===== config.mk =====
export PLATFORM = ihp-sg13g2
export DESIGN_NAME = regfile_wb_scheduler_flat
export DESIGN_NICKNAME = d
export VERILOG_FILES = /design/src/rtl/regfile_wb_scheduler_pkg.sv /design/src/rtl/regfile_wb_scheduler_if.sv /design/src/rtl/regfile_wb_scheduler_scoreboard.sv /design/src/rtl/regfile_wb_scheduler.sv /design/src/flat_wrapper.sv
export SDC_FILE = /design/constraint.sdc
export NUM_CORES = 1
export LEC_CHECK = 0
export ABC_AREA = 1
export BUFFER_PORTS_ARGS = -buffer_cell sg13g2_buf_2
export CORE_ASPECT_RATIO = 1.2
export CORE_MARGIN = 20
export CORE_UTILIZATION = 50
export DETAILED_ROUTE_END_ITERATION = 8
export PLACE_DENSITY = 0.8
export SKIP_LAST_GASP = 1
export SYNTH_ARGS = -nofsm -noshare
export SYNTH_HDL_FRONTEND = slang
export SYNTH_SLANG_ARGS = --single-unit

===== constraint.sdc =====
create_clock -name clk -period 3.01 [get_ports clk]
set_input_delay 0 -clock clk [delete_from_list [all_inputs] [get_ports clk]]
set_output_delay 0 -clock clk [all_outputs]
set_load 0.005 [all_outputs]

===== src/rtl/regfile_wb_scheduler_pkg.sv =====
`default_nettype none
// ============================================================================
// Module      : regfile_wb_scheduler_pkg
// Description : Shared register-file encoding constants and hazard helper used
//               by the writeback scheduler and the register file itself.
// Revision    : 1.0 - initial release
// ============================================================================
package regfile_wb_scheduler_pkg;

  // Destination index width (r0..r31) and source index width (adds pc).
  localparam int REG_IDX_W = 5;
  localparam int SRC_IDX_W = 6;
  localparam int DATA_W    = 32;

  // Source encodings that never carry a register hazard.
  localparam logic [SRC_IDX_W-1:0] REG_ZERO = 6'd0;
  localparam logic [SRC_IDX_W-1:0] REG_PC   = 6'd32;

  // True when a source index names a real, writable register. Indices 33..63
  // alias onto r1..r31 through their low bits, exactly as the register file.
  function automatic logic src_is_reg(input logic [SRC_IDX_W-1:0] s);
    return (s != REG_ZERO) && (s != REG_PC);
  endfunction

endpackage
`default_nettype wire


===== src/rtl/regfile_wb_scheduler_if.sv =====
`default_nettype none
// ============================================================================
// Module      : regfile_wb_scheduler_if
// Description : Writeback requester handshakes (ALU, load) plus the issue-stage
//               hazard query, bundled for the writeback scheduler.
// Revision    : 1.0 - initial release
// ============================================================================
interface regfile_wb_scheduler_if #(
  parameter int DATA_W = 32
);
  // ALU writeback request
  logic              alu_valid;
  logic              alu_ready;
  logic [4:0]        alu_d;
  logic [DATA_W-1:0] alu_val;
  // Load writeback request
  logic              mem_valid;
  logic              mem_ready;
  logic [4:0]        mem_d;
  logic [DATA_W-1:0] mem_val;
  // Issue-stage hazard query
  logic              issue_valid;
  logic [5:0]        issue_s1;
  logic [5:0]        issue_s2;
  logic [4:0]        issue_d;
  logic              issue_stall;

  // Pipeline side: presents requests and instructions.
  modport master (
    output alu_valid, alu_d, alu_val,
    output mem_valid, mem_d, mem_val,
    output issue_valid, issue_s1, issue_s2, issue_d,
    input  alu_ready, mem_ready, issue_stall
  );

  // Scheduler side: grants requests and reports hazards.
  modport slave (
    input  alu_valid, alu_d, alu_val,
    input  mem_valid, mem_d, mem_val,
    input  issue_valid, issue_s1, issue_s2, issue_d,
    output alu_ready, mem_ready, issue_stall
  );
endinterface
`default_nettype wire


===== src/rtl/regfile_wb_scheduler_scoreboard.sv =====
`default_nettype none
// ============================================================================
// Module      : regfile_scoreboard
// Description : Per-register pending-write bits. Set when a writing
//               instruction issues, cleared when the register file write
//               happens; stalls issue on RAW/WAW hazards.
// Revision    : 1.0 - initial release
// ============================================================================
module regfile_scoreboard #(
  parameter int NUM_REGISTERS = 32
) (
  input  wire logic       clk,
  input  wire logic       rst,
  input  wire logic       i_issue_valid,
  input  wire logic [5:0] i_issue_s1,
  input  wire logic [5:0] i_issue_s2,
  input  wire logic [4:0] i_issue_d,
  input  wire logic       i_clr_en,
  input  wire logic [4:0] i_clr_d,
  output logic            o_stall,
  output logic            o_empty
);
  import regfile_wb_scheduler_pkg::*;

  logic [NUM_REGISTERS-1:0] r_pend;
  logic [NUM_REGISTERS-1:0] w_pend_next;
  logic                     w_hit_s1;
  logic                     w_hit_s2;
  logic                     w_hit_d;
  logic                     w_set;

  // Hazard lookup and next pending vector; set is applied after clear so a
  // same-index set/clear on one edge leaves the bit set.
  always_comb begin
    w_hit_s1 = src_is_reg(i_issue_s1) && r_pend[i_issue_s1[REG_IDX_W-1:0]];
    w_hit_s2 = src_is_reg(i_issue_s2) && r_pend[i_issue_s2[REG_IDX_W-1:0]];
    w_hit_d  = r_pend[i_issue_d];
    o_stall  = i_issue_valid && (w_hit_s1 || w_hit_s2 || w_hit_d);
    w_set    = i_issue_valid && !o_stall && (i_issue_d != '0);
    w_pend_next = r_pend;
    if (i_clr_en) begin
      w_pend_next[i_clr_d] = 1'b0;
    end
    if (w_set) begin
      w_pend_next[i_issue_d] = 1'b1;
    end
    w_pend_next[0] = 1'b0;
    o_empty = (r_pend == '0);
  end

  // Pending-write state; reset discards all outstanding writes.
  always_ff @(posedge clk or posedge rst) begin
    if (rst) begin
      r_pend <= '0;
    end else begin
      r_pend <= w_pend_next;
    end
  end

endmodule
`default_nettype wire


===== src/rtl/regfile_wb_scheduler.sv =====
`default_nettype none
// ============================================================================
// Module      : regfile_wb_scheduler
// Description : Round-robin arbitration of ALU and load writebacks onto the
//               single register-file write port, with a registered write
//               stage and a pending-write scoreboard for the issue stage.
// Revision    : 1.0 - initial release
// ============================================================================
module regfile_wb_scheduler #(
  parameter int NUM_REGISTERS = 32,
  parameter int DATA_W        = 32
) (
  input  wire logic                  clk,
  input  wire logic                  rst,
  regfile_wb_scheduler_if.slave      bus,
  output logic                       o_rf_we,
  output logic [4:0]                 o_rf_d,
  output logic [DATA_W-1:0]          o_rf_dval,
  output logic                       o_idle
);
  import regfile_wb_scheduler_pkg::*;

  logic r_rr_last;    // 1 = load path won the most recent tie
  logic w_tie;
  logic w_grant_alu;
  logic w_grant_mem;
  logic w_stall;
  logic w_sb_empty;

  // Grant: a lone requester always wins; on a tie the side not named by
  // r_rr_last wins, so the first tie after reset goes to the load path.
  always_comb begin
    w_tie       = bus.alu_valid && bus.mem_valid;
    w_grant_mem = bus.mem_valid && (!bus.alu_valid || !r_rr_last);
    w_grant_alu = bus.alu_valid && !w_grant_mem;
  end

  assign bus.alu_ready   = w_grant_alu;
  assign bus.mem_ready   = w_grant_mem;
  assign bus.issue_stall = w_stall;

  // Write-port register: one-cycle rf_we pulse per accepted nonzero
  // destination; a d=0 transfer completes the handshake without writing.
  always_ff @(posedge clk or posedge rst) begin
    if (rst) begin
      o_rf_we   <= 1'b0;
      o_rf_d    <= '0;
      o_rf_dval <= '0;
      r_rr_last <= 1'b0;
    end else begin
      if (w_grant_alu) begin
        o_rf_we   <= (bus.alu_d != '0);
        o_rf_d    <= bus.alu_d;
        o_rf_dval <= bus.alu_val;
      end else if (w_grant_mem) begin
        o_rf_we   <= (bus.mem_d != '0);
        o_rf_d    <= bus.mem_d;
        o_rf_dval <= bus.mem_val;
      end else begin
        o_rf_we   <= 1'b0;
      end
      if (w_tie) begin
        r_rr_last <= w_grant_mem;
      end
    end
  end

  // Clearing on the registered write means the stall drops only once the
  // register file has been written at the preceding negedge.
  regfile_scoreboard #(
    .NUM_REGISTERS (NUM_REGISTERS)
  ) u_scoreboard (
    .clk           (clk),
    .rst           (rst),
    .i_issue_valid (bus.issue_valid),
    .i_issue_s1    (bus.issue_s1),
    .i_issue_s2    (bus.issue_s2),
    .i_issue_d     (bus.issue_d),
    .i_clr_en      (o_rf_we),
    .i_clr_d       (o_rf_d),
    .o_stall       (w_stall),
    .o_empty       (w_sb_empty)
  );

  assign o_idle = w_sb_empty && !o_rf_we;

endmodule
`default_nettype wire


===== src/flat_wrapper.sv =====
// flat-port wrapper written by rule: the top's interface ports become plain ports
module regfile_wb_scheduler_flat import regfile_wb_scheduler_pkg::*;
#(
  parameter int NUM_REGISTERS = 32,
  parameter int DATA_W        = 32
)
  (clk, rst, o_rf_we, o_rf_d, o_rf_dval, o_idle, bus_alu_valid, bus_alu_d, bus_alu_val, bus_mem_valid, bus_mem_d, bus_mem_val, bus_issue_valid, bus_issue_s1, bus_issue_s2, bus_issue_d, bus_alu_ready, bus_mem_ready, bus_issue_stall);
  regfile_wb_scheduler_if #(.DATA_W(DATA_W)) bus_i ();
  input  wire logic clk;
  input  wire logic rst;
  output logic o_rf_we;
  output logic [4:0] o_rf_d;
  output logic [DATA_W-1:0] o_rf_dval;
  output logic o_idle;
  input wire logic [$bits(bus_i.alu_valid)-1:0] bus_alu_valid;
  input wire logic [$bits(bus_i.alu_d)-1:0] bus_alu_d;
  input wire logic [$bits(bus_i.alu_val)-1:0] bus_alu_val;
  input wire logic [$bits(bus_i.mem_valid)-1:0] bus_mem_valid;
  input wire logic [$bits(bus_i.mem_d)-1:0] bus_mem_d;
  input wire logic [$bits(bus_i.mem_val)-1:0] bus_mem_val;
  input wire logic [$bits(bus_i.issue_valid)-1:0] bus_issue_valid;
  input wire logic [$bits(bus_i.issue_s1)-1:0] bus_issue_s1;
  input wire logic [$bits(bus_i.issue_s2)-1:0] bus_issue_s2;
  input wire logic [$bits(bus_i.issue_d)-1:0] bus_issue_d;
  output wire logic [$bits(bus_i.alu_ready)-1:0] bus_alu_ready;
  output wire logic [$bits(bus_i.mem_ready)-1:0] bus_mem_ready;
  output wire logic [$bits(bus_i.issue_stall)-1:0] bus_issue_stall;
  assign bus_i.alu_valid = bus_alu_valid;
  assign bus_i.alu_d = bus_alu_d;
  assign bus_i.alu_val = bus_alu_val;
  assign bus_i.mem_valid = bus_mem_valid;
  assign bus_i.mem_d = bus_mem_d;
  assign bus_i.mem_val = bus_mem_val;
  assign bus_i.issue_valid = bus_issue_valid;
  assign bus_i.issue_s1 = bus_issue_s1;
  assign bus_i.issue_s2 = bus_issue_s2;
  assign bus_i.issue_d = bus_issue_d;
  assign bus_alu_ready = bus_i.alu_ready;
  assign bus_mem_ready = bus_i.mem_ready;
  assign bus_issue_stall = bus_i.issue_stall;
  regfile_wb_scheduler #(.NUM_REGISTERS(NUM_REGISTERS), .DATA_W(DATA_W)) u_core (.clk(clk), .rst(rst), .bus(bus_i), .o_rf_we(o_rf_we), .o_rf_d(o_rf_d), .o_rf_dval(o_rf_dval), .o_idle(o_idle));
endmodule

# Yosys cells after proc, flatten, opt, wreduce, memory -nomap -nowiden
# Index checks and enable logic that the tools add are counted.
# totals
ff_bits	70
inputBits	96
wordCells	62
# classes
n_mux	18
reduce_logical	28
n_eq_ne	2
n_bitwise	3
magnitude_cmp	6
# ops
operator	n
$mux 32	4
$and 32x32->32	1
$logic_not 32->1	1
$not 32->32	1
$or 32x32->32	1
$lt 5x6->1 const B	4
$bmux 1 s5	3
$reduce_bool 5->1	3
$logic_and 1x1->1	13
$ne 6x6->1 const B	2
$reduce_bool 6->1	2
$demux 1 s5	2
$ge 5x1->1 const B	2
$mux 5	2
$mux 1	7
$logic_not 1->1	5
$logic_or 1x1->1	3
$reduce_bool 2->1	1

# Logic depth before layout (Yosys ltp)
# Gate-level depths: netlist of the first run.
# logic_depth
depth_word	10
depth_mapped	15
mapped_depth_nobuf	12

# By module
# From an unflattened synthesis of the first run, not the netlist that was laid out.
# unflattened
hier_cells	644
hier_area_um2	8638.7
# by_module_without_submodules
mod	cells_per_inst	area_per_inst_um2	seq_area_each_um2	instances
regfile_scoreboard	459	5356.0	1518.7	1
regfile_wb_scheduler	185	3282.7	1910.6	1

# Least setup slack after synthesis of the first run
# No wires, ideal clock.
# synth_path
kind	reg2reg
startpoint	register u_core.u_scoreboard.r_pend[31]
endpoint	register u_core.u_scoreboard.r_pend[10]
period_less_slack_ns	1.100
required_ns	2.892
slack_ns	1.910
setup_time_ns	0.118
path_stages_with_launch	13
arrival_ns	0.982
cell_sequence	dfrbpq_1 -> inv_1 -> nor2_1 -> nor2_2 -> nand2_1 -> nand2_1 -> nand2_2 -> nor2_2 -> nand3_1 -> nor2_2 -> buf_8 -> nand4_1 -> nand2_1
# synth_between
elab_chain_cells	10
word_cells_on_any_way	15
# synth_rtl
element	line	rtl
start, declared	regfile_wb_scheduler_scoreboard.sv:25	logic [NUM_REGISTERS-1:0] r_pend;
start signal, assigned	regfile_wb_scheduler_scoreboard.sv:56	r_pend <= w_pend_next;
$bmux 1 s5, on equally long branches	regfile_wb_scheduler_scoreboard.sv:35, regfile_wb_scheduler_scoreboard.sv:36	
$mux 1, on equally long branches	regfile_wb_scheduler_scoreboard.sv:35, regfile_wb_scheduler_scoreboard.sv:36	
$logic_and 1x1->1, on equally long branches	regfile_wb_scheduler_scoreboard.sv:35, regfile_wb_scheduler_scoreboard.sv:36	
$logic_or 1x1->1	regfile_wb_scheduler_scoreboard.sv:38	o_stall = i_issue_valid && (w_hit_s1 || w_hit_s2 || w_hit_d);
$logic_or 1x1->1 *	regfile_wb_scheduler_scoreboard.sv:38	
$logic_and 1x1->1 *	regfile_wb_scheduler_scoreboard.sv:38	
$logic_not 1->1 *	regfile_wb_scheduler_scoreboard.sv:39	w_set = i_issue_valid && !o_stall && (i_issue_d != '0);
$logic_and 1x1->1 * (2 in a row)	regfile_wb_scheduler_scoreboard.sv:39	
$mux 32 *	regfile_wb_scheduler_scoreboard.sv:44	if (w_set) begin
net u_core.u_scoreboard.w_pend_next[10]	regfile_wb_scheduler_scoreboard.sv:26	logic [NUM_REGISTERS-1:0] w_pend_next;
# Mark *: on every way through the listed nets, which the timed path passes. The rest lies on a longest branch. The select of a mux whose other input is x is not followed.
# A chain may end at the register's enable or synchronous reset.

# Worst setup path in the final report of the first run
# layout_path
startpoint	register u_core.r_rr_last
endpoint	register u_core.o_rf_dval[21]
# layout_between
elab_chain_cells	6
word_cells_on_any_way	7
# layout_rtl
element	line	rtl
start, declared	regfile_wb_scheduler.sv:23	logic r_rr_last;
start signal, assigned	regfile_wb_scheduler.sv:63	r_rr_last <= w_grant_mem;
$logic_not 1->1 *	regfile_wb_scheduler.sv:34	w_grant_mem = bus.mem_valid && (!bus.alu_valid || !r_rr_last);
$logic_or 1x1->1 *	regfile_wb_scheduler.sv:34	
$logic_and 1x1->1 *	regfile_wb_scheduler.sv:34	
$logic_not 1->1	regfile_wb_scheduler.sv:35	w_grant_alu = bus.alu_valid && !w_grant_mem;
$logic_and 1x1->1	regfile_wb_scheduler.sv:35	
$mux 32 or $reduce_bool 2->1 (tied branches)	-	
end signal, assigned	regfile_wb_scheduler.sv:54	o_rf_dval <= bus.alu_val;
end signal, assigned	regfile_wb_scheduler.sv:58	o_rf_dval <= bus.mem_val;
end, declared	regfile_wb_scheduler.sv:18	output logic [DATA_W-1:0] o_rf_dval,
# Every way passes the cells marked *; elsewhere a longest branch is shown, timed or not.

==> run summary, run 1 <==
STA
--------------------------------------------------------------------------------------
Count of endpoints failing setup in the final report                                 0
Setup repair after global routing missed its margin                              false
Minimum period implied by the final worst setup slack                         2.043 ns
Slew at the pin closest to its max-slew limit                                0.4764 ns
Max-fanout violation count                                                           1
Final critical-path setup slack                                              0.9675 ns
Final period utilization                                                        0.6786
Fmax                                                                         489.6 MHz
Headroom to the max-slew limit                                                  0.8100
Count of final hold-check violations                                                 0
Layout Skew                                                                0.005287 ns
Count of final max-slew check failures                                               0
Aggregate negative setup slack                                                    0 ns

WORST SETUP PATH
--------------------------------------------------------------------------------------
Reg2Reg Launch Point                                                      u_core.r_rr_last
Arrival @ worst endpoint                                                       2.25 ns
Data required time of the critical path                                        3.22 ns
Worst setup EP type                                                           register
Internal reg-to-reg setup slack                                                0.97 ns
Worst flop-to-flop path endpoint                                          u_core.o_rf_dval[21]
Startpoint type of the worst setup path                                       register
CP Class                                                                  register to register
Cell depth of the worst flop-to-flop path                                            8
Highest net fanout along the worst path                                              8

POWER
--------------------------------------------------------------------------------------
Cell-internal power                                                         0.002351 W
Fraction of power consumed by combinational cells                                0.239
Switching Fraction                                                              0.2756
Maximum resistive drop on vdd                                                  4205 uV
Overall power consumption                                                   0.003246 W
Clock network fraction of design power                                           0.205
Share of total power in sequential cells                                         0.556
Leakage power total                                                           407.5 nW
Power Density                                                             289.8 nW/um^2
Power spent charging and discharging nets                                  0.0008948 W

OUTCOME
--------------------------------------------------------------------------------------
Result of the run                                                         finished, violations left
Failing checks                                                            max-fanout violations

PLACE
--------------------------------------------------------------------------------------
Dpl ws                                                                        1.137 ns
Number of buffers added on ports                                                   135
Cell area reported after detailed placement                                 9415 sq um
Weighted congestion reported at the end of routability-driven placement         0.6500
Placed wire-length estimate                                               17,670 microns

GLOBAL ROUTE
--------------------------------------------------------------------------------------
Metal3 usage                                                                    0.1828
Vias in the first global route                                                   5,521
Initial antenna violation count                                                      0
Wire length of the first global-routing pass                              39,120 microns
Pin count of the biggest net entering global routing                                17
Metal2 routing resource usage after global routing                              0.2955
Most congested layer reported by global routing                                 Metal2
Total global-route track usage                                                  0.1213
GR Metal4 Demand/Resource                                                      0.01880
Grt total ovfl                                                                       0

CLOCK TREE
--------------------------------------------------------------------------------------
Post-CTS setup buffer count                                                          0
Maximum clock insertion buffer count                                                 2
Root Buffer                                                                      buf_4
Insertion delay of the later-clocked pin in the worst-skew pair                0.33 ns
Cts bufs inserted                                                                   17
Sinks on the clock net                                                              70
CTS tree                                                                         built
H-tree levels                                                                        4
Clock transition at the registers of the reported paths                        0.03 ns

ROUTE
--------------------------------------------------------------------------------------
Total via count after detailed routing                                           5,782
Routed Antenna Nets                                                                  0
Total length of routed Metal4 wires                                       2563 microns
WL/cell                                                                   29.15 microns
Detailed router's first-iteration violation count                                  541
Routed wire length on Metal3                                              11,220 microns
Sum of routed wire segments on Metal2                                     12,070 microns
Detail-routed via count per cell                                                 6.511
DRT Pass-1 Iters                                                                     5
Number of DRC violations after detailed routing                                      0
Post-detailed-routing wire length                                         25,880 microns

MIN PATH
--------------------------------------------------------------------------------------
Beginning of the worst hold path                                          bus_issue_d[2]
Worst-case hold path end point                                            u_core.u_scoreboard.r_pend[1]
Hold-critical path depth                                                             6
Class of the most critical hold timing path                               input port to register

YOSYS
--------------------------------------------------------------------------------------
Leading cell types by count after synthesis                               nand2_1 (97), inv_1 (82), o21ai_1 (80)
Sequential-to-total area share from yosys stat                                  0.4079
Total nets after synthesis                                                         735
Summed instance area of the synthesized netlist                             8408 sq um
Cell type with the highest aggregate area in the netlist                      dfrbpq_1
Top cells by area, synth                                                  dfrbpq_1 (41%), o21ai_1 (8.6%), nand2_1 (8.4%)
Most frequent cell after synthesis                                             nand2_1
Gate count after technology mapping                                                639
Yosys warning total                                                                  1
Top-area cell type share of the netlist area                                    0.4079
Post-synthesis sequential element count                                             70
Average instance area after synthesis                                      13.16 sq um
Synth Flop Type                                                               dfrbpq_1
Post-synthesis cell type count                                                      27

FLOORPLANNING
--------------------------------------------------------------------------------------
Initial standard-cell utilization of the core                                   0.5233
Number of top-level pins                                                           138
Die area                                                                  28,830 sq um
Well tap count                                                                       0
Core Rows                                                                           36
Vertical die dimension                                                    182.1 microns
Core region area                                                          16,070 sq um
Width of the die                                                          158.4 microns

FINISH
--------------------------------------------------------------------------------------
Filler Cell Count                                                                  704
Final nets                                                                         976
Final Cell Area                                                           11,200 sq um
Diodes inserted                                                                      0
Area taken by multi-input logic gates                                       3872 sq um
Ratio of cells with drive above 1 in the final layout                           0.2128
Growth of design area from synthesis to finish                                  33.21%
Register area                                                               3429 sq um

FLOW RUN
--------------------------------------------------------------------------------------
Max-cap violation count                                                              0

## power groups by stage
stage                     clock (W)  combinational (W)  sequential, W
after floorplan                   0           0.000471        0.00172
after global placement            0           0.000613        0.00180
after detailed placement          0           0.000637        0.00180
after CTS                  0.000670           0.000742        0.00179
after global routing       0.000713           0.000854        0.00182
final                      0.000666           0.000776        0.00180
## sequential cells by signal, summed over array words and instances (netlist names)
name and flops:
u_core.u_scoreboard.r_pend 31, u_core.r_rr_last 1, u_core.o_rf_dval 32, u_core.o_rf_we 1, u_core.o_rf_d 5
## timing repair
action	in CTS	in global routing
resized for setup	0	0
hold endpoints to repair	49	0
hold buffers	82	0
## worst max-delay path, stage by stage, from the launching register on
cell	delay [ns]
dfrbpq_1	0.18
a21oi_1	0.28
nor2_1	0.15
inv_1	0.14
buf_1	0.22
buf_1	0.23
buf_1	0.22
o21ai_1	0.10
dlygate4sd3_1	0.40
## how the worst max path moves through the flow
stage | from | end | slack, ns | cells past startpoint
6_report | u_core.r_rr_last | u_core.o_rf_dval[21] | 0.97 | 8
5_1_grt | u_core.r_rr_last | u_core.o_rf_dval[21] | 0.81 | 8
4_1_cts | u_core.r_rr_last | u_core.o_rf_dval[6] | 1.16 | 8
3_5_place_dp | bus_issue_s2[2] | u_core.u_scoreboard.r_pend[29] | 1.14 | 15
3_3_place_gp | bus_issue_s2[2] | u_core.u_scoreboard.r_pend[27] | 1.22 | 15
2_1_floorplan | rst | u_core.o_rf_d[0] | 1.58 | 1
## layout by cell type, fill, tap and decap left out, drive strengths merged, types with 9 or more instances in the layout
master and instances:
dfrbpq 70, nor2 77, a21oi 15, nor4 9
dlygate4sd3 82, o21ai 80, nand4 34, buf 199
inv 102, nand2 108, nand3 55, a22oi 39
## layout make-up
cell class | instances | share of cell area
inverters | 92 | 0.04892
clock buffers | 17 | 0.03499
flip-flops and latches | 70 | 0.3062
multi-input cells | 435 | 0.3457
clock inverters | 10 | 0.004860
repair buffers | 264 | 0.2594
## per-stage QoR
step                hold WS, ns  utilization  cells
finish                  0.04869       0.6970    888
global route            0.06141       0.6970    888
CTS                     0.02039       0.6970    888
detailed placement       0.1769       0.5859    779
global placement         0.1763       0.5859    779
floorplan               0.07429            -    639
## cells by family after synthesis
logic type,count (synthesis),share of synthesized area
AND/OR/NAND/NOR,301,0.3063
AO/OA/AOI/OAI,134,0.1541
buffers and inverters,134,0.1317
flip-flops,70,0.4079
## routing by layer
layer	vias to the layer above	part of all wire
Metal1	2686	-
Metal2	2686	0.47
Metal4	8	0.099
Metal3	402	0.43
Metal5	-	0.00097
Note: power is estimated with default switching activity, not from simulation.
==> inputs of run 2 (changes only) <==
==> constraint.sdc (replaced) <==
create_clock -name clk -period 2 [get_ports clk]
set_input_delay 0 -clock clk [delete_from_list [all_inputs] [get_ports clk]]
set_output_delay 0 -clock clk [all_outputs]
set_load 0.005 [all_outputs]
==> run 2 against run 1 <==
Against the previous run:
- the run still ends with max-fanout violations unresolved
- sequential share of layout area is essentially flat
- critical path depth is the same
- clock-buffer cell count unchanged
- combinational power grew 51%
- non-clock buffer count up 4
- die area stayed put
- fmax rose by 12%
- power is 51% higher
- clock power is 50% higher
- sequential cell count unchanged
- global-route usage is 0.43 points higher
- critical path type unchanged
- largest power group unchanged
==> run summary, run 2 (synthesis results as in run 1) <==
ROUTE
--------------------------------------------------------------------------------------
Number of DRC violations after detailed routing                                      0   unchanged
Post-detailed-routing wire length                                         26,680 microns   +3.1%
Detailed router's first-iteration violation count                                  567   +4.8%
Total via count after detailed routing                                           5,832   +0.86%
Routed Antenna Nets                                                                  0   unchanged
Sum of routed wire segments on Metal2                                     12,180 microns   +0.92%
WL/cell                                                                   29.91 microns   +2.6%
Total length of routed Metal4 wires                                       2795 microns   +9.1%
Routed wire length on Metal3                                              11,660 microns   +3.9%
Detail-routed via count per cell                                                 6.538   +0.41%
DRT Pass-1 Iters                                                                     5   unchanged

FINISH
--------------------------------------------------------------------------------------
Diodes inserted                                                                      0   unchanged
Final standard cell count with taps included and fillers excluded                  892   +0.45%
Top library cells by usage in the layout, fill and taps aside             buf_2 (136), nand2_1 (97), inv_1 (92)
Growth of design area from synthesis to finish                                  33.36%
Final nets                                                                         980   +0.41%
Filler Cell Count                                                                  712   +1.1%
Most common cell after layout, fill and taps aside                               buf_2
Area taken by multi-input logic gates                                       3872 sq um   unchanged
Number of flip-flops in the largest register                                        32   unchanged
Ratio of cells with drive above 1 in the final layout                           0.2130   about the same
Top flop regs                                                             u_core.o_rf_dval: 32 flops, u_core.u_scoreboard.r_pend: 31 flops, u_core.o_rf_d: 5 flops
Register with the highest flop count                                      u_core.o_rf_dval
Register area                                                               3429 sq um   unchanged

FLOORPLANNING
--------------------------------------------------------------------------------------
Width of the die                                                          158.4 microns   unchanged
Initial standard-cell utilization of the core                                   0.5233   unchanged
Well tap count                                                                       0   unchanged
Die area                                                                  28,830 sq um   unchanged
Number of top-level pins                                                           138   unchanged
Vertical die dimension                                                    182.1 microns   unchanged
Core region area                                                          16,070 sq um   unchanged
Core Rows                                                                           36   unchanged

CLOCK TREE
--------------------------------------------------------------------------------------
Cts bufs inserted                                                                   17   unchanged
CTS tree                                                                         built
Sinks on the clock net                                                              70   unchanged
H-tree levels                                                                        4   unchanged
Clock transition at the registers of the reported paths                        0.03 ns   about the same
Root Buffer                                                                      buf_4
Maximum clock insertion buffer count                                                 2   unchanged
Insertion delay of the later-clocked pin in the worst-skew pair                0.33 ns   about the same

STA
--------------------------------------------------------------------------------------
Minimum period implied by the final worst setup slack                         1.820 ns   -0.2223 ns
Final period utilization                                                        0.9101   +0.2315
Headroom to the max-slew limit                                                  0.8025   -0.007523
Layout Skew                                                                0.004888 ns   -0.0003995 ns
Count of endpoints failing setup in the final report                                 0   unchanged
Count of final max-slew check failures                                               0   unchanged
Count of final hold-check violations                                                 0   unchanged
Max-fanout violation count                                                           1   unchanged
Fmax                                                                         549.4 MHz   +12%
Aggregate negative setup slack                                                    0 ns   unchanged
Slew at the pin closest to its max-slew limit                                0.4953 ns   +0.01886 ns
Worst hold margin                                                           0.01864 ns   -0.03004 ns
Setup repair after global routing missed its margin                              false

WORST SETUP PATH
--------------------------------------------------------------------------------------
Highest net fanout along the worst path                                              8   unchanged
Buffer and inverter count on the worst path                                          5   unchanged
Critical-path top delay cell                                              dlygate4sd3_1
Startpoint type of the worst setup path                                       register
Worst setup EP type                                                           register
CP Class                                                                  register to register
Peak per-stage delay on the critical path                                      0.40 ns   about the same
Worst-path cell chain                                                     a21oi_1 > buf_1 > buf_1 > buf_1 > buf_1 > a22oi_1 > o21ai_1 > dlygate4sd3_1
Internal reg-to-reg setup slack                                                0.18 ns   -0.79 ns
Largest delay share family, worst path                                    buffers and inverters
Arrival @ worst endpoint                                                       2.03 ns   -0.22 ns
Most Frequent Cell on Critical Path                                              buf_1
Data required time of the critical path                                        2.21 ns   -1.01 ns

MIN PATH
--------------------------------------------------------------------------------------
Class of the most critical hold timing path                               input port to register

GLOBAL ROUTE
--------------------------------------------------------------------------------------
Pin count of the biggest net entering global routing                                17   unchanged
Vias in the first global route                                                   5,635   +2.1%
Initial antenna violation count                                                      0   unchanged
Grt total ovfl                                                                       0   unchanged
Total global-route track usage                                                  0.1256   +0.004288
Wire length of the first global-routing pass                              40,360 microns   +3.2%

POWER
--------------------------------------------------------------------------------------
Power Density                                                             437.4 nW/um^2   +51%
Leakage power total                                                           402.3 nW   -1.3%
Maximum resistive drop on vdd                                                32,460 uV   +670%

PLACE
--------------------------------------------------------------------------------------
Placed insts                                                                       785   +0.77%
Weighted congestion reported at the end of routability-driven placement         0.6434   -1.0%
Placed wire-length estimate                                               17,910 microns   +1.4%
Number of buffers added on ports                                                   135   unchanged

OUTCOME
--------------------------------------------------------------------------------------
Failing checks                                                            max-fanout violations
Result of the run                                                         finished, violations left

FLOW RUN
--------------------------------------------------------------------------------------
Max-cap violation count                                                              0   unchanged

[run 2: worst min-delay path: stages]
cell and delay [ns]:
buf_2 0.07, nor3_2 0.06, inv_1 0.05, nor2_1 0.04, nand4_1 0.05, nand2_1 0.04
[run 2: report_power, final]
group	internal, W	switching (W)	total (W)
Sequential	0.00239	0.000339	0.00273
Combinational	0.000535	0.000640	0.00117
Clock	0.000617	0.000386	0.00100
[run 2: final timing paths]
path                                                 from                              to  depth (start not counted)
setup / recovery                         u_core.r_rr_last            u_core.o_rf_dval[20]                          8
hold / removal                             bus_issue_d[3]   u_core.u_scoreboard.r_pend[2]                          6
setup reg to reg                         u_core.r_rr_last            u_core.o_rf_dval[20]                          8
hold reg to reg            u_core.u_scoreboard.r_pend[22]  u_core.u_scoreboard.r_pend[22]                          2
max in group asynchronous                             rst   u_core.u_scoreboard.r_pend[7]                          5
min in group asynchronous                             rst            u_core.o_rf_dval[15]                          3
[run 2: metal layers]
metal	track usage	share of wire	vias to the layer above
Metal5	0	0.0016	-
Metal4	0.01510	0.10	6
Metal3	0.1917	0.44	438
Metal2	0.3073	0.46	2695
Metal1	-	-	2693
[run 2: layout make-up]
| class | instances | area share |
|---|---|---|
| multi-input combinational | 435 | 0.3453 |
| sequential | 70 | 0.3058 |
| timing repair buffer | 268 | 0.2602 |
| inverter | 92 | 0.04887 |
| clock buffer | 17 | 0.03495 |
| clock inverter | 10 | 0.004854 |
[run 2: stage by stage]
step / area [sq um] / setup WS (ns) / total power [W] / utilization
finish: 11210 / 0.1798 / 0.004905 / 0.6978
floorplan: 8408 / 0.5711 / 0.003293 / -
detailed placement: 9460 / 0.3722 / 0.003692 / 0.5888
global placement: 9460 / 0.4134 / 0.003644 / 0.5888
CTS: 11210 / 0.3461 / 0.004837 / 0.6978
global route: 11210 / 0.06546 / 0.005129 / 0.6978
[run 2: what timing repair did]
item / 4_1_cts / 5_1_grt
hold endpoints to repair: 44 / 0
gates resized for setup: 0 / 0
setup buffers: 0 / 0
hold buffers: 80 / 0
==> inputs of run 3 (changes only) <==
--- a/config.mk
+++ b/config.mk
@@ -7,7 +7,6 @@
 export LEC_CHECK = 0
 export ABC_AREA = 1
 export BUFFER_PORTS_ARGS = -buffer_cell sg13g2_buf_2
-export CORE_ASPECT_RATIO = 1.2
 export CORE_MARGIN = 20
 export CORE_UTILIZATION = 50
 export DETAILED_ROUTE_END_ITERATION = 8
==> run 3 against run 2 <==
Against the previous run:
- highest routed layer unchanged
- the run still ends with max-fanout violations unresolved
- clock-buffer cell count did not move
- routed wire length rose by 0.17%
- sequential power barely moved
- design area barely moved
- via count rose by 1.1%
- global-route usage barely moved
- register-to-register slack improved by 0.08 ns
- power rose by 1.1%
==> run summary, run 3 (synthesis results as in run 1) <==
FLOORPLANNING
--------------------------------------------------------------------------------------
Core region area                                                          16,110 sq um   +0.24%
Well tap count                                                                       0   unchanged
Vertical die dimension                                                    169.7 microns   -6.8%
Initial standard-cell utilization of the core                                   0.5220   -0.001238
Width of the die                                                          169.7 microns   +7.1%
Core Rows                                                                           33   -8.3%
Number of top-level pins                                                           138   unchanged
Die area                                                                  28,790 sq um   -0.15%

POWER
--------------------------------------------------------------------------------------
Share of total power in sequential cells                                         0.552   -0.004
Overall power consumption                                                   0.004960 W   +1.1%
Cell-internal power                                                         0.003539 W   about the same
Switching Fraction                                                              0.2865   +0.008329
Power spent charging and discharging nets                                   0.001421 W   +4.2%
Clock network fraction of design power                                           0.207   +0.003
Maximum resistive drop on vdd                                                10,300 uV   -68%
Power Density                                                             442.6 nW/um^2   +1.2%
Fraction of power consumed by combinational cells                                0.241   +0.002
Leakage power total                                                           406.2 nW   +0.98%

CLOCK TREE
--------------------------------------------------------------------------------------
Sinks on the clock net                                                              70   unchanged
Clock transition at the registers of the reported paths                        0.03 ns   about the same
Cts bufs inserted                                                                   17   unchanged
Insertion delay of the later-clocked pin in the worst-skew pair                0.33 ns   about the same
H-tree levels                                                                        4   unchanged
Maximum clock insertion buffer count                                                 2   unchanged
Root Buffer                                                                      buf_4
Post-CTS setup buffer count                                                          0   unchanged
CTS tree                                                                         built

FINISH
--------------------------------------------------------------------------------------
Register with the highest flop count                                      u_core.o_rf_dval
Ratio of cells with drive above 1 in the final layout                           0.2157   +0.002726
Most common cell after layout, fill and taps aside                               buf_2
Number of flip-flops in the largest register                                        32   unchanged
Growth of design area from synthesis to finish                                  33.28%   about the same
Final standard cell count with taps included and fillers excluded                  890   -0.22%
Final nets                                                                         978   -0.20%
Diodes inserted                                                                      0   unchanged
Top flop regs                                                             u_core.o_rf_dval: 32 flops, u_core.u_scoreboard.r_pend: 31 flops, u_core.o_rf_d: 5 flops
Top library cells by usage in the layout, fill and taps aside             buf_2 (137), nand2_1 (97), inv_1 (92)
Filler Cell Count                                                                  706   -0.84%

ROUTE
--------------------------------------------------------------------------------------
Detail-routed via count per cell                                                 6.624   +1.3%
Routed Antenna Nets                                                                  0   unchanged
Detailed router's first-iteration violation count                                  569   +0.35%
Routed wire length on Metal3                                              10,840 microns   -7.1%
Total length of routed Metal4 wires                                       3322 microns   +19%
WL/cell                                                                   30.03 microns   +0.40%
Total via count after detailed routing                                           5,895   +1.1%
Number of DRC violations after detailed routing                                      0   unchanged
Post-detailed-routing wire length                                         26,730 microns   +0.17%
Sum of routed wire segments on Metal2                                     12,490 microns   +2.5%
Highest metal layer with signal wires                                           Metal5
DRT Pass-1 Iters                                                                     5   unchanged

STA
--------------------------------------------------------------------------------------
Max-fanout violation count                                                           1   unchanged
Count of final hold-check violations                                                 0   unchanged
Setup repair after global routing missed its margin                              false
Slew at the pin closest to its max-slew limit                                0.4547 ns   -0.04060 ns
Count of endpoints failing setup in the final report                                 0   unchanged
Count of final max-slew check failures                                               0   unchanged
Minimum period implied by the final worst setup slack                         1.799 ns   -0.02076 ns
Final period utilization                                                        0.8997   -0.01038
Final critical-path setup slack                                              0.2005 ns   +0.02075 ns
Aggregate negative setup slack                                                    0 ns   unchanged
Fmax                                                                         555.7 MHz   +1.2%
Worst hold margin                                                           0.02735 ns   +0.008705 ns
Headroom to the max-slew limit                                                  0.8187   +0.01619
Layout Skew                                                                0.007131 ns   +0.002243 ns

WORST SETUP PATH
--------------------------------------------------------------------------------------
WP depth                                                                            12   +4
Buffer and inverter count on the worst path                                          2   -3
Critical Path End                                                         bus_issue_stall
Worst-path cell chain                                                     nor2_1 > nor2b_1 > nand2_1 > nand3_1 > nand3_1 > nand2_1 > nand2_1 > nand2_1 > nor2b_1 > buf_1 > a21oi_1 > buf_2
Worst flop-to-flop path endpoint                                          u_core.o_rf_dval[11]
Highest net fanout along the worst path                                              7   -1
Internal reg-to-reg setup slack                                                0.26 ns   +0.08 ns
Critical-path top delay cell                                                   nor2b_1
Peak per-stage delay on the critical path                                      0.33 ns   -0.07 ns
CP Class                                                                  register to output pin
Data required time of the critical path                                        2.00 ns   -0.21 ns
Most Frequent Cell on Critical Path                                            nand2_1
Startpoint type of the worst setup path                                       register
Reg2Reg Launch Point                                                      u_core.r_rr_last
Arrival @ worst endpoint                                                       1.80 ns   -0.23 ns
Cell depth of the worst flop-to-flop path                                            7   -1
Worst setup EP type                                                         output pin
Largest delay share family, worst path                                    simple AND/OR/NAND/NOR gates
Source of the critical timing path                                        u_core.u_scoreboard.r_pend[8]

GLOBAL ROUTE
--------------------------------------------------------------------------------------
Initial antenna violation count                                                      0   unchanged
Total global-route track usage                                                  0.1253   -0.0002930
Pin count of the biggest net entering global routing                                17   unchanged
Vias in the first global route                                                   5,632   -0.053%
Grt total ovfl                                                                       0   unchanged
Wire length of the first global-routing pass                              40,180 microns   -0.45%

PLACE
--------------------------------------------------------------------------------------
Weighted congestion reported at the end of routability-driven placement         0.6314   -1.9%
Number of buffers added on ports                                                   135   unchanged
Placed insts                                                                       783   -0.25%
Placed wire-length estimate                                               17,760 microns   -0.81%
Dpl ws                                                                       0.3688 ns   -0.003311 ns

OUTCOME
--------------------------------------------------------------------------------------
Failing checks                                                            max-fanout violations
Result of the run                                                         finished, violations left

FLOW RUN
--------------------------------------------------------------------------------------
Max-cap violation count                                                              0   unchanged

MIN PATH
--------------------------------------------------------------------------------------
Class of the most critical hold timing path                               input port to register

[run 3: changes by cell type in the layout (fill, tap and decap cells not counted)]
cell,delta
buf_1,-3
a21oi_1,-1
a21oi_2,+1
buf_2,+1
[run 3: final cells by class]
cell class / count / area, sq um / share of cell area
clock buffer: 17 / 391.9 / 0.03497
inverter: 92 / 547.9 / 0.04890
sequential: 70 / 3429 / 0.3060
clock inverter: 10 / 54.43 / 0.004858
multi-input combinational: 435 / 3877 / 0.3460
timing repair buffer: 266 / 2905 / 0.2592
[run 3: worst min-delay path: stages]
cell and delay (ns):
buf_2 0.06, nor3_2 0.06, inv_1 0.06, nor2_1 0.05
nand4_1 0.05, nand2_1 0.04
[run 3: worst min-delay path by stage]
stage                     cells after the start            start                            end
after global routing                          6   bus_issue_d[3]  u_core.u_scoreboard.r_pend[2]
after floorplan                               2  bus_issue_valid                bus_issue_stall
after detailed placement                      3  bus_alu_val[27]           u_core.o_rf_dval[27]
after global placement                        3  bus_alu_val[28]           u_core.o_rf_dval[28]
final                                         6   bus_issue_d[3]  u_core.u_scoreboard.r_pend[2]
after CTS                                     6   bus_issue_d[3]  u_core.u_scoreboard.r_pend[2]
[run 3: metal layers]
| layer | global-route usage | up-vias |
|---|---|---|
| Metal5 | 0 | - |
| Metal4 | 0.01855 | 14 |
| Metal3 | 0.1733 | 483 |
| Metal2 | 0.3311 | 2708 |
| Metal1 | - | 2690 |
[run 3: power groups by stage]
stage / registers [W] / logic (W) / clock network [W]
floorplan: 0.00259 / 0.000708 / 0
detailed placement: 0.00274 / 0.000974 / 0
finish: 0.00274 / 0.00120 / 0.00103
global placement: 0.00273 / 0.000939 / 0
CTS: 0.00273 / 0.00113 / 0.00102
global route: 0.00277 / 0.00130 / 0.00109
[run 3: repair_timing]
item                                   in CTS  in global routing
gates resized for setup                     0                  1
setup endpoints to repair                   0                  7
hold buffers                               80                  0
endpoints found under the hold margin      41                  0
[run 3: per-stage QoR]
stage               utilization  area (sq um)
global route             0.6957         11210
detailed placement       0.5866          9448
finish                   0.6957         11210
global placement         0.5866          9448
CTS                      0.6954         11200
floorplan                     -          8408
